--- config.mk ---
export PLATFORM = ihp-sg13g2
export DESIGN_NAME = ring_buffer_stream_ctrl
export DESIGN_NICKNAME = d
export VERILOG_FILES = /design/src/rtl/ring_buffer_pkg.sv /design/src/rtl/ring_storage.sv /design/src/rtl/ring_buffer_stream_ctrl.sv
export SDC_FILE = /design/constraint.sdc
export NUM_CORES = 1
export LEC_CHECK = 0
export CAP_MARGIN = 0
export CORE_UTILIZATION = 66
export DETAILED_ROUTE_END_ITERATION = 6
export DONT_BUFFER_PORTS = 1
export PLACE_DENSITY = 0.87
export SLEW_MARGIN = 25
export SYNTH_ARGS = -nofsm -noshare
export SYNTH_HDL_FRONTEND = slang
export SYNTH_HIERARCHICAL = 1
export SYNTH_SLANG_ARGS = --single-unit
--- constraint.sdc ---
create_clock -name clk_i -period 6.9 [get_ports clk_i]
set_input_delay 1.035 -clock clk_i [delete_from_list [all_inputs] [get_ports clk_i]]
set_output_delay 1.035 -clock clk_i [all_outputs]
set_load 0.1 [all_outputs]
--- src/rtl/ring_buffer_pkg.sv ---
// Shared types and helpers for the ring-buffer stream controller.
package ring_buffer_pkg;

  typedef enum logic {
    RUN   = 1'b0,
    FLUSH = 1'b1
  } state_t;

  function automatic int unsigned ptr_next(input int unsigned ptr, input int unsigned depth);
    return (ptr == depth - 32'd1) ? 32'd0 : ptr + 32'd1;
  endfunction

endpackage

--- src/rtl/ring_storage.sv ---
// Ring storage: data and per-slot valid bits, one write port, async read.
module ring_storage #(
  parameter int WIDTH = 8,
  parameter int DEPTH = 8
) (
  input  logic                       clk_i,
  input  logic                       rst_ni,
  input  logic                       we_i,
  input  logic [$clog2(DEPTH)-1:0]   addr_i,
  input  logic [WIDTH-1:0]           wdata_i,
  input  logic                       vld_wr_i,
  output logic [WIDTH-1:0]           rdata_o,
  output logic                       vld_o
);

  logic [WIDTH-1:0] mem [DEPTH];
  logic [DEPTH-1:0] vld;

  // A bubble write clears the valid bit but leaves the stale data in place.
  always_ff @(posedge clk_i or negedge rst_ni) begin
    if (!rst_ni) begin
      for (int i = 0; i < DEPTH; i++) mem[i] <= '0;
      vld <= '0;
    end else if (we_i) begin
      vld[addr_i] <= vld_wr_i;
      if (vld_wr_i) mem[addr_i] <= wdata_i;
    end
  end

  assign rdata_o = mem[addr_i];
  assign vld_o   = vld[addr_i];

endmodule

--- src/rtl/ring_buffer_stream_ctrl.sv ---
// Valid/ready delay-line controller over a single-pointer ring, with bubble-draining flush.
module ring_buffer_stream_ctrl
  import ring_buffer_pkg::*;
#(
  parameter int WIDTH = 8,
  parameter int DEPTH = 8
) (
  input  logic                         clk_i,
  input  logic                         rst_ni,
  input  logic                         in_valid_i,
  output logic                         in_ready_o,
  input  logic [WIDTH-1:0]             in_data_i,
  output logic                         out_valid_o,
  input  logic                         out_ready_i,
  output logic [WIDTH-1:0]             out_data_o,
  input  logic                         flush_i,
  output logic                         flush_busy_o,
  output logic                         flush_done_o,
  output logic [$clog2(DEPTH+1)-1:0]   count_o
);

  localparam int PW = $clog2(DEPTH);
  localparam int CW = $clog2(DEPTH + 1);

  state_t          state, state_nxt;
  logic [PW-1:0]   ptr;
  logic [CW-1:0]   count;
  logic            flush_done_q;
  logic            slot_vld;
  logic            run_ready;
  logic            in_fire, out_fire;
  logic            adv, vld_wr;

  ring_storage #(.WIDTH(WIDTH), .DEPTH(DEPTH)) u_storage (
    .clk_i    (clk_i),
    .rst_ni   (rst_ni),
    .we_i     (adv),
    .addr_i   (ptr),
    .wdata_i  (in_data_i),
    .vld_wr_i (vld_wr),
    .rdata_o  (out_data_o),
    .vld_o    (slot_vld)
  );

  assign out_valid_o  = slot_vld;
  assign run_ready    = !slot_vld | out_ready_i;
  assign out_fire     = slot_vld & out_ready_i;
  assign in_fire      = in_valid_i & in_ready_o;
  assign count_o      = count;
  assign flush_done_o = flush_done_q;

  always_ff @(posedge clk_i or negedge rst_ni) begin
    if (!rst_ni) begin
      state        <= RUN;
      flush_done_q <= 1'b0;
    end else begin
      state        <= state_nxt;
      flush_done_q <= (state == FLUSH) && (count == '0);
    end
  end

  always_comb begin
    state_nxt = state;
    unique case (state)
      RUN:   if (flush_i) state_nxt = FLUSH;
      FLUSH: if (count == '0) state_nxt = RUN;
    endcase
  end

  // FLUSH only ever writes bubbles; empty slots are stepped over without a consumer.
  always_comb begin
    in_ready_o   = 1'b0;
    adv          = 1'b0;
    vld_wr       = 1'b0;
    flush_busy_o = 1'b0;
    unique case (state)
      RUN: begin
        in_ready_o = run_ready;
        adv        = (in_valid_i & run_ready) | out_fire;
        vld_wr     = in_valid_i & run_ready;
      end
      FLUSH: begin
        flush_busy_o = 1'b1;
        adv          = (count != '0) & run_ready;
      end
    endcase
  end

  always_ff @(posedge clk_i or negedge rst_ni) begin
    if (!rst_ni) begin
      ptr   <= '0;
      count <= '0;
    end else begin
      if (adv) ptr <= PW'(ptr_next(32'(ptr), $unsigned(DEPTH)));
      if (in_fire && !out_fire)      count <= count + CW'(1);
      else if (!in_fire && out_fire) count <= count - CW'(1);
    end
  end

endmodule

Word-level counts from Yosys, hierarchy flattened
Cells that the tools add are included.

Latch bits: 0. Input bits: 13. Register bits: 81. Bits in read-only memories: 0. Output and inout bits: 16. Logic and storage cells: 62. Memories: 0. Bits in writable memories: 0.

Div/mod/pow operators: 0. Eq/ne operators: 1. Shifts and indexed selects: 0. Bitwise gates (word level): 8. $lt $le $gt $ge: 4. Add/subtract/negate cells: 3. Multiplexer cells: 21. Reductions and logical operators: 12. $mul: 0.

Operator list (number): bitwise mux 64 bit (1); binary-select mux 8 bit (select 3 bit) (1); demux 8 bit (select 3 bit) (1); 2-to-1 mux 8 bit (3); bitwise mux 8 bit (1); 2-to-1 mux 4 bit (2); 2-to-1 mux 1 bit (7); logical AND 1 bit (5); adder 4 x 1 -> 4 bit (second input constant) (1); bitwise AND 1 bit (4); >= comparator 4 bit (second input constant) (1); zero test 4 bit (1); less-than comparator 3 x 4 -> 1 bit (second input constant) (1); less-than comparator 4 x 1 -> 1 bit (second input constant) (1); NOT 3 -> 4 bit (1); one-hot mux 1 bit (2 select lines) (2); nonzero test 4 bit (1); subtractor 4 x 1 -> 4 bit (second input constant) (1); adder 3 x 1 -> 3 bit (second input constant) (1); binary-select mux 1 bit (select 3 bit) (1); demux 1 bit (select 3 bit) (1); equality test 3 bit (second input constant) (1); >= comparator 3 x 1 -> 1 bit (second input constant) (1); zero test 1 bit (3); other kinds (5) (6).

Longest topological paths before layout
Gate-level depths: netlist of run 1.

Word-level depth: 10. Mapped depth: 11. Depth with buffers taken out: 10.

Cells and area by module
The synthesis of run 1 kept the hierarchy.

Modules (own cells, without submodules): ring_storage (cells an instance 241, times used 1, seq. area each 3527.2 um2, area an instance 6061.6 um2); ring_buffer_stream_ctrl (cells an instance 42, times used 1, seq. area each 440.9 um2, area an instance 792.8 um2).

Worst setup path after synthesis of run 1
No wires, ideal clock.

Kind: register -> output. From: register ptr[2]. To: output port in_ready_o. Buffers on the path: 2. Slack: 3.207 ns. Data arrival time: 2.658 ns. Stages on the path, launching flop included: 8. Required time: 5.865 ns. Cell sequence: dfrbpq_1 -> buf_1 -> buf_1 -> mux2_1 -> nand2_1 -> nand4_1 -> nor2b_1 -> nor2_1.

Cells in the longest elaborated chain, start to end: 5.

Ends and longest elaborated chain: start, declared (RTL line ring_buffer_stream_ctrl.sv:26) `logic [PW-1:0] ptr;`; start signal, assigned (RTL line ring_buffer_stream_ctrl.sv:94) `if (adv) ptr <= PW'(ptr_next(32'(ptr), $unsigned(DEPTH)));`; binary-select mux 1 bit (select 3 bit) (RTL line ring_storage.sv:31) `assign vld_o = vld[addr_i];`; 2-to-1 mux 1 bit (implied by the code) (RTL line ring_storage.sv:31); net out_valid_o (RTL line ring_buffer_stream_ctrl.sv:13) `output logic out_valid_o,`; zero test 1 bit (RTL line ring_buffer_stream_ctrl.sv:46) `assign run_ready = !slot_vld | out_ready_i;`; bitwise OR 1 bit (RTL line ring_buffer_stream_ctrl.sv:46); 2-to-1 mux 1 bit (RTL line ring_buffer_stream_ctrl.sv:76) `unique case (state)`; end, declared (RTL line ring_buffer_stream_ctrl.sv:11) `output logic in_ready_o,`.

The timed path passes the listed nets, and every way through them passes these cells. The select of a mux whose other input is x is not followed.

Worst setup path after layout of run 1
From: register ptr[0]. To: output port in_ready_o.

The elaborated chain is that of the path after synthesis.

==> results of run 1 <==
-- layer usage --
layer | part of all wire (%) | wire length [µm] | GRT usage (%) | up-vias
Metal3 | 43 | 4840 | 12.8 | 71
Metal2 | 52 | 5770 | 21.6 | 1116
Metal1 | - | - | - | 1191
Metal4 | 4.8 | 530 | 0.539 | 0
Metal5 | 0 | 0 | 0 | -
-- report_power, final --
part           internal (mW)  switching [mW]
combinational          0.218           0.341
clock                  0.181           0.124
sequential             0.867           0.129
total                   1.27           0.594
-- cell families (layout without fill, tap and decap cells) --
logic type             after synthesis  after routing  share of synthesized area (%)
multiplexers                        81             81                           23.2
flip-flops                          81             81                           57.9
AND/OR/NAND/NOR                     62             62                           8.26
AO/OA/AOI/OAI                       41             41                           7.06
buffers and inverters               11             55                           2.09
XOR/XNOR                             7              7                           1.48
-- state kept, by name, indices dropped and copies added, names as in the netlist --
name and cells:
flush_done_o 1, count_o 4, u_storage/mem 64, u_storage/vld 8, state 1, ptr 3
-- per-stage QoR --
step                power, mW  cell area (µm²)
floorplan                1.47             6850
global placement         1.55             6900
detailed placement       1.56             6900
CTS                      1.87             7380
global route             1.93             7380
finish                   1.86             7380
-- worst register-to-register path: stages (launching register included) --
cell	delay, ns
dfrbpq_1	0.21
buf_1	0.15
buf_1	0.28
nor2_1	0.16
nand2_1	0.07
nand4_1	1.06
nand2b_1	0.24
a22oi_1	0.15
or2_1	0.21
nand3_1	0.28
nor3_2	0.34
buf_1	0.26
mux2_1	0.21
-- final cells by class --
class | instances | area [µm²] | area share (%)
Clock buffer | 17 | 392 | 5.31
Clock inverter | 15 | 81.6 | 1.11
Inverter | 3 | 45.4 | 0.615
Multi-Input combinational cell | 191 | 2740 | 37.2
Sequential cell | 81 | 3970 | 53.8
Timing Repair Buffer | 20 | 145 | 1.97
-- synth_stat cells (all sizes together) (3+ instances only) --
| library cell | count | share of area, % |
|---|---|---|
| mux4 | 6 | 3.3 |
| nand2b | 6 | 0.79 |
| xnor2 | 6 | 1.3 |
| o21ai | 7 | 0.93 |
| nor3 | 4 | 0.74 |
| nand3 | 9 | 1.2 |
| dfrbpq | 81 | 58 |
| inv | 3 | 0.66 |
| and2 | 6 | 0.79 |
| nor2b | 6 | 0.79 |
| nand2 | 8 | 0.85 |
| nor2 | 20 | 2.5 |
| mux2 | 75 | 20 |
| a21oi | 3 | 0.40 |
| a221oi | 10 | 2.1 |
| buf | 8 | 1.4 |
| a21o | 11 | 2.0 |
| a22oi | 10 | 1.6 |
-- how the worst max path moves through the flow --
stage	to
finish	in_ready_o
global route	in_ready_o
CTS	in_ready_o
detailed placement	in_ready_o
global placement	in_ready_o
floorplan	in_ready_o
==> reports/qor.yml, run 1 <==
ctsResizeCount: 0
cpPeakStageDelay_ns: 1.06
antenna_found_initial: 0
synth_cell_types: 28
place_congestion: 0.463
cpLargestDelayFamily: "simple AND/OR/NAND/NOR gates"
cp.arrival_ns: 3.18
core_um2: 9950
via_count: 2378
antenna_left: 0
rows: 26
clk_pin_slew_worst_paths_ns: 0.03
grt_use_total_pct: 8.45
synth_ff_type: "dfrbpq_1"
hp-class: "reg -> reg"
peakVddDrop_mv: 3.74
tightest_slew_ns: 1.34
dp_hpwl_mm: 7.89
yosys_warnings: 4
io_pins: 29
p_leak_nw: 215
cts.sinks: 81
cts_htree_levels: 4
netlist_instances: 283
insertion_delay_ns: 0.34
grt_pass1_wl_mm: 17.6
hold_violations: 0
min_to: "u_storage/vld[5]$_DFFE_PN0P_"
drv_slew: 0
finalClockSkew_ns: 0.00638
cts_root_buffer: "buf_4"
drv_cap: 0
worstHoldStart: "u_storage/vld[5]$_DFFE_PN0P_"
setup-violations-final: 0
path_max_fanout: 7
grt_max_degree: 82
path_buf_inv: 2
max_freq_mhz: 237
clockBufferDepth: 2
portBuffers: 0
drc: 0
crit_required_ns: 5.86
grt_pass1_vias: 2548
nFillCells: 379
dp_cells: 295
critPathKind: "reg -> out"
fin_cells: 327
violations: "fanout limit"
status: "complete, but fails checks"
seq_area_frac_synth_pct: 57.9
worstReg2RegStart: "ptr[0]$_DFFE_PN0P_"
dieArea_um2: 18700
cts_tree: "done"
fanout_violations: 1
drt_iter0_markers: 137
startpoint_type: "register"
syn_nets: 296
n_tap_cell: 0
critPathCaptureType: "output port"
cp_cell_sequence: "buf_1 -> buf_1 -> nor2_1 -> nand2_1 -> nand4_1 -> nor2b_1 -> nor2_1"
rsz0062_at_grt: "false"
ff2ff_setup_slack_ns: 3.16
crit_start: "ptr[0]$_DFFE_PN0P_"
crit_slowest_cell: "nand4_1"
finalSetupTns_ns: 0
hold_ws_ns: 0.311
area_growth_pct: 7.60
relSlewSlack_pct: 46.4
cts_hold_buf: 0
post-place-ws_ns: 3.03
timing.final.crit_share_pct: 61.1
synth_area_um2: 6850
period_needed_ns: 4.21
cts_setup_buffers: 0
holdPathStages: 1
first_pass_iters: 4
die_width_um: 137
crit_cells: 7
wirelength_mm: 11.1
r2r_end: "u_storage/mem[58]$_DFFE_PN0P_"
drive_above_1_share_pct: 8.87
synth.avg_cell_area_um2: 24.2
globalRouteOverflowTotal: 0
num_antenna_cells: 0
wl_per_cell_um: 34.1
r2r_cells: 12
initial_utilization_pct: 68.9
setup_slack_ns: 2.69
layout_common_cells: "dfrbpq_1, mux2_1, buf_1"
final_common_cell: "dfrbpq_1"
powerDensity_nw_per_um2: 252
numCtsBuffers: 17
viasPerCell: 7.27
die_h_um: 137
layout.nets: 327
ys_seq_elements: 81
fin_util_pct: 74.1
Note: power is estimated with default switching activity, not from simulation.
==> run 2, diff against run 1 <==
CORE_UTILIZATION = 61   (was 66)
PLACE_DENSITY = 0.81   (was 0.87)
clock period = 4.2 ns   (was 6.9 ns; I/O delays follow)
==> run 2 against run 1 <==
The run still ends with fanout limit unresolved; flip-flop and latch count unchanged; register-to-register slack worse by 2.0 ns; global-route usage down 0.16 points; power up 65%; via count up 0.71%; worst hold slack better by 0.0032 ns; first-iteration DRC count down 24%; clock power up 65%; critical path type is now reg -> reg; highest routed layer unchanged.
==> reports/qor.yml, run 2 (same netlist as run 1, synthesis figures left out) <==
layout_common_cells: "dfrbpq_1, mux2_1, buf_1"
powerDensity_nw_per_um2: 415
antenna_left: 0
antenna_found_initial: 0
cts_tree: "done"
area_growth_pct: 7.91
viasPerCell: 7.26
grt_pass1_vias: 2559
metal2_usage_pct: 20.3
finalSetupTns_ns: 0
finalClockSkew_ns: 0.00620
timing.final.crit_share_pct: 73.1
multiInputGateArea_um2: 2740
relSlewSlack_pct: 58.5
cts_root_buffer: "buf_4"
cts_htree_levels: 4
wirelength_mm: 11.2
final_cell_area_um2: 7400
ctsResizeCount: 0
cts.sinks: 81
critPathCaptureType: "register"
globalRouteOverflowTotal: 0
drive_above_1_share_pct: 8.79
rows: 27
status: "complete, but fails checks"
hp-class: "reg -> reg"
p_leak_nw: 258
crit_required_ns: 4.42
num_antenna_cells: 0
drt_iter0_markers: 104
cp.arrival_ns: 3.29
setup-violations-final: 0
largest_register_ffs: 64
max_freq_mhz: 326
seq_area_um2: 3970
peakVddDrop_mv: 3.18
grt_use_total_pct: 8.29
fanout_violations: 1
startpoint_type: "register"
critPathKind: "reg -> reg"
violations: "fanout limit"
nFillCells: 468
core_um2: 10800
path_max_fanout: 8
initial_utilization_pct: 63.6
layout.nets: 330
io_pins: 29
top_register: "u_storage/mem"
drv_cap: 0
clockBufferDepth: 2
grt.metal3_usage_pct: 13.6
final_common_cell: "dfrbpq_1"
drc: 0
drv_slew: 0
busiest_layer: "Metal2"
period_needed_ns: 3.07
numCtsBuffers: 17
dieArea_um2: 19900
dpl_cell_area_um2: 6920
die_width_um: 141
first_pass_iters: 4
wl_per_cell_um: 34.1
hold_violations: 0
portBuffers: 0
grtUsagemetal4_pct: 0
n_tap_cell: 0
via_count: 2395
rsz0062_at_grt: "false"
dp_hpwl_mm: 7.76
place_congestion: 0.465
die_h_um: 141
grt_max_degree: 82
clk_pin_slew_worst_paths_ns: 0.03
insertion_delay_ns: 0.34
cts_hold_buf: 0
grt_pass1_wl_mm: 17.9
tightest_slew_ns: 1.04
cts_setup_buffers: 0
run 2: cell count changes in the layout (fill, tap and decap cells not counted):
cell | before | now
buf_1 | 20 | 23
run 2: power by group:
part,switching (mW),total [mW],internal (mW)
registers,0.203,1.63,1.42
logic,0.575,0.936,0.361
clock network,0.206,0.504,0.298
run 2: path summary, 6_finish.rpt:
| kind | from | end | slack [ns] | depth (start not counted) |
|---|---|---|---|---|
| max in group asynchronous | rst_ni | u_storage/mem[23]$_DFFE_PN0P_ | 3.75 | 0 |
| worst min-delay path | u_storage/vld[6]$_DFFE_PN0P_ | u_storage/vld[6]$_DFFE_PN0P_ | 0.31 | 1 |
| worst max-delay path | ptr[0]$_DFFE_PN0P_ | u_storage/mem[61]$_DFFE_PN0P_ | 1.13 | 13 |
| min in group asynchronous | rst_ni | u_storage/mem[1]$_DFFE_PN0P_ | 0.40 | 0 |
| worst min register to register | u_storage/vld[6]$_DFFE_PN0P_ | u_storage/vld[6]$_DFFE_PN0P_ | 0.31 | 1 |
| worst max register to register | ptr[0]$_DFFE_PN0P_ | u_storage/mem[61]$_DFFE_PN0P_ | 1.13 | 13 |
run 2: cell type report:
class	count	area share [%]
clock buffers	17	5.30
inverters	3	0.613
clock inverters	15	1.10
flip-flops and latches	81	53.6
multi-input cells	191	37.1
repair buffers	23	2.26
run 2: layer usage:
| metal | wire, µm | up-vias |
|---|---|---|
| Metal4 | 275 | 0 |
| Metal1 | - | 1194 |
| Metal5 | 0 | - |
| Metal3 | 5230 | 49 |
| Metal2 | 5730 | 1152 |
run 2: metrics by stage:
step / power, mW / setup WS [ns] / instances / hold slack [ns] / util (%)
6_report: 3.07 / 1.13 / 330 / 0.314 / 68.6
5_1_grt: 3.20 / 0.926 / 330 / 0.327 / 68.6
4_1_cts: 3.08 / 1.19 / 330 / 0.317 / 68.6
3_5_place_dp: 2.57 / 1.22 / 298 / 0.303 / 64.2
3_3_place_gp: 2.56 / 1.21 / 298 / 0.305 / 64.2
2_1_floorplan: 2.41 / 0.912 / 283 / 0.266 / -
run 2: critical path, stage by stage (launching register included):
cell      delay, ns
dfrbpq_1       0.18
buf_1          0.17
buf_1          0.22
nor2_1         0.24
nand2_1        0.09
nand4_1        0.08
buf_1          0.41
nand2_1        0.15
a22oi_1        0.19
or2_1          0.21
nand3_1        0.26
nor3_2         0.32
buf_1          0.25
mux2_1         0.20
==> run 3, diff against run 2 <==
clock period = 2.9 ns   (was 4.2 ns; I/O delays follow)
==> run 3 against run 2 <==
The flow still finishes with violations (fanout limit); non-clock buffer count grew 9; critical path depth down 1; via count increased by 0.58%; cell area rose by 1.2%; sequential share of layout area down 0.59 points; first-iteration DRC count grew 93%; flip-flop and latch count unchanged; global-route usage fell by 0.13 points; routed wire length down 0.54%; power increased by 46%; die area did not move; sequential power grew 38%.
==> reports/qor.yml, run 3 (same netlist as run 1, synthesis figures left out) <==
hp-class: "in -> async"
largest_register_ffs: 64
grt_pass1_wl_mm: 17.8
cts.sinks: 81
numCtsBuffers: 17
worstReg2RegStart: "ptr[0]$_DFFE_PN0P_"
finalClockSkew_ns: 0.00464
nFillCells: 449
critPathCaptureType: "register"
hold_violations: 0
cp.arrival_ns: 2.67
grt_use_total_pct: 8.16
power.total_mw: 4.49
critPathKind: "reg -> reg"
grt_max_degree: 82
dp_hpwl_mm: 7.83
violations: "fanout limit"
powerDensity_nw_per_um2: 599
antenna_found_initial: 0
portBuffers: 0
via_count: 2409
n_tap_cell: 0
drt_iter0_markers: 201
fanout_violations: 1
antenna_left: 0
ff2ff_setup_slack_ns: 0.44
clockBufferDepth: 2
startpoint_type: "register"
p_leak_nw: 258
globalRouteOverflowTotal: 0
grt_pass1_vias: 2562
core_um2: 10800
rows: 27
drc: 0
cts_tree: "done"
insertion_delay_ns: 0.33
area_growth_pct: 9.21
finalSetupTns_ns: 0
rsz0062_at_grt: "false"
wirelength_mm: 11.2
dieArea_um2: 19900
cts_setup_buffers: 0
relSlewSlack_pct: 78.9
timing.final.crit_share_pct: 84.9
crit_required_ns: 3.11
drv_slew: 0
wl_metal2_mm: 5.67
status: "complete, but fails checks"
die_width_um: 141
io_pins: 29
ctsResizeCount: 0
layout_common_cells: "dfrbpq_1, mux2_1, buf_1"
wl_metal3_mm: 5.11
layout.nets: 339
first_pass_iters: 4
final_common_cell: "dfrbpq_1"
path_max_fanout: 8
cts_htree_levels: 4
wl_per_cell_um: 33.0
peakVddDrop_mv: 11.2
period_needed_ns: 2.46
route.metal4.wl_um: 383
hold_ws_ns: 0.206
r2r_cells: 12
viasPerCell: 7.11
r2r_end: "u_storage/mem[33]$_DFFE_PN0P_"
top_register: "u_storage/mem"
num_antenna_cells: 0
die_h_um: 141
place_congestion: 0.466
cts_root_buffer: "buf_4"
drive_above_1_share_pct: 10.0
setup-violations-final: 0
initial_utilization_pct: 63.6
drv_cap: 0
clk_pin_slew_worst_paths_ns: 0.04
tightest_slew_ns: 0.530
max_freq_mhz: 406
cts_hold_buf: 0
## run 3: changes by cell type in the layout (fill, tap and decap cells not counted), sizes merged
cell	delta
buf	+9
## run 3: final cells by class
class                   count  area (µm²)  share of cell area, %
clock buffers              17         392                   5.24
clock inverters            15        81.6                   1.09
inverters                   3        45.4                  0.606
multi-input cells         191        2750                   36.7
flip-flops and latches     81        3970                   53.1
repair buffers             32         250                   3.34
## run 3: metrics by stage
step / instance area (µm²) / cells / utilization, % / setup WS, ns
after floorplan: 6930 / 283 / - / -0.0248
after global placement: 7010 / 307 / 65.1 / 0.603
after detailed placement: 7010 / 307 / 65.1 / 0.506
after CTS: 7490 / 339 / 69.5 / 0.465
after global routing: 7490 / 339 / 69.5 / 0.265
final: 7490 / 339 / 69.5 / 0.438
## run 3: worst max path at each step
stage	start	endpoint	slack (ns)	cells past startpoint
3_3_place_gp	ptr[0]$_DFFE_PN0P_	u_storage/mem[33]$_DFFE_PN0P_	0.60	12
2_1_floorplan	ptr[2]$_DFFE_PN0P_	u_storage/mem[54]$_DFFE_PN0P_	-0.02	10
6_report	ptr[0]$_DFFE_PN0P_	u_storage/mem[33]$_DFFE_PN0P_	0.44	12
4_1_cts	ptr[0]$_DFFE_PN0P_	u_storage/mem[33]$_DFFE_PN0P_	0.46	12
3_5_place_dp	ptr[0]$_DFFE_PN0P_	u_storage/mem[13]$_DFFE_PN0P_	0.51	12
5_1_grt	ptr[0]$_DFFE_PN0P_	u_storage/mem[33]$_DFFE_PN0P_	0.26	12
## run 3: critical path, stage by stage (launching register included)
cell and delay, ns:
dfrbpq_2 0.28, buf_1 0.12, nor2_1 0.08, a22oi_1 0.11, nand2b_1 0.11, nand4_1 0.19
nand2b_1 0.13, a22oi_1 0.15, or2_1 0.20, nand3_1 0.26, nor2_2 0.34, buf_1 0.19
mux2_1 0.18
## run 3: power breakdown
| group | switching [mW] | total (mW) | internal, mW |
|---|---|---|---|
| registers | 0.180 | 2.25 | 2.07 |
| logic | 0.953 | 1.51 | 0.558 |
| clock network | 0.298 | 0.729 | 0.431 |
| total | 1.43 | 4.49 | 3.06 |
## run 3: per-layer routing
layer,vias up,global-route usage [%],part of all wire [%]
Metal1,1215,-,-
Metal2,1130,20.3,51
Metal3,62,13.2,46
Metal4,2,0,3.4
Metal5,-,0,0.20
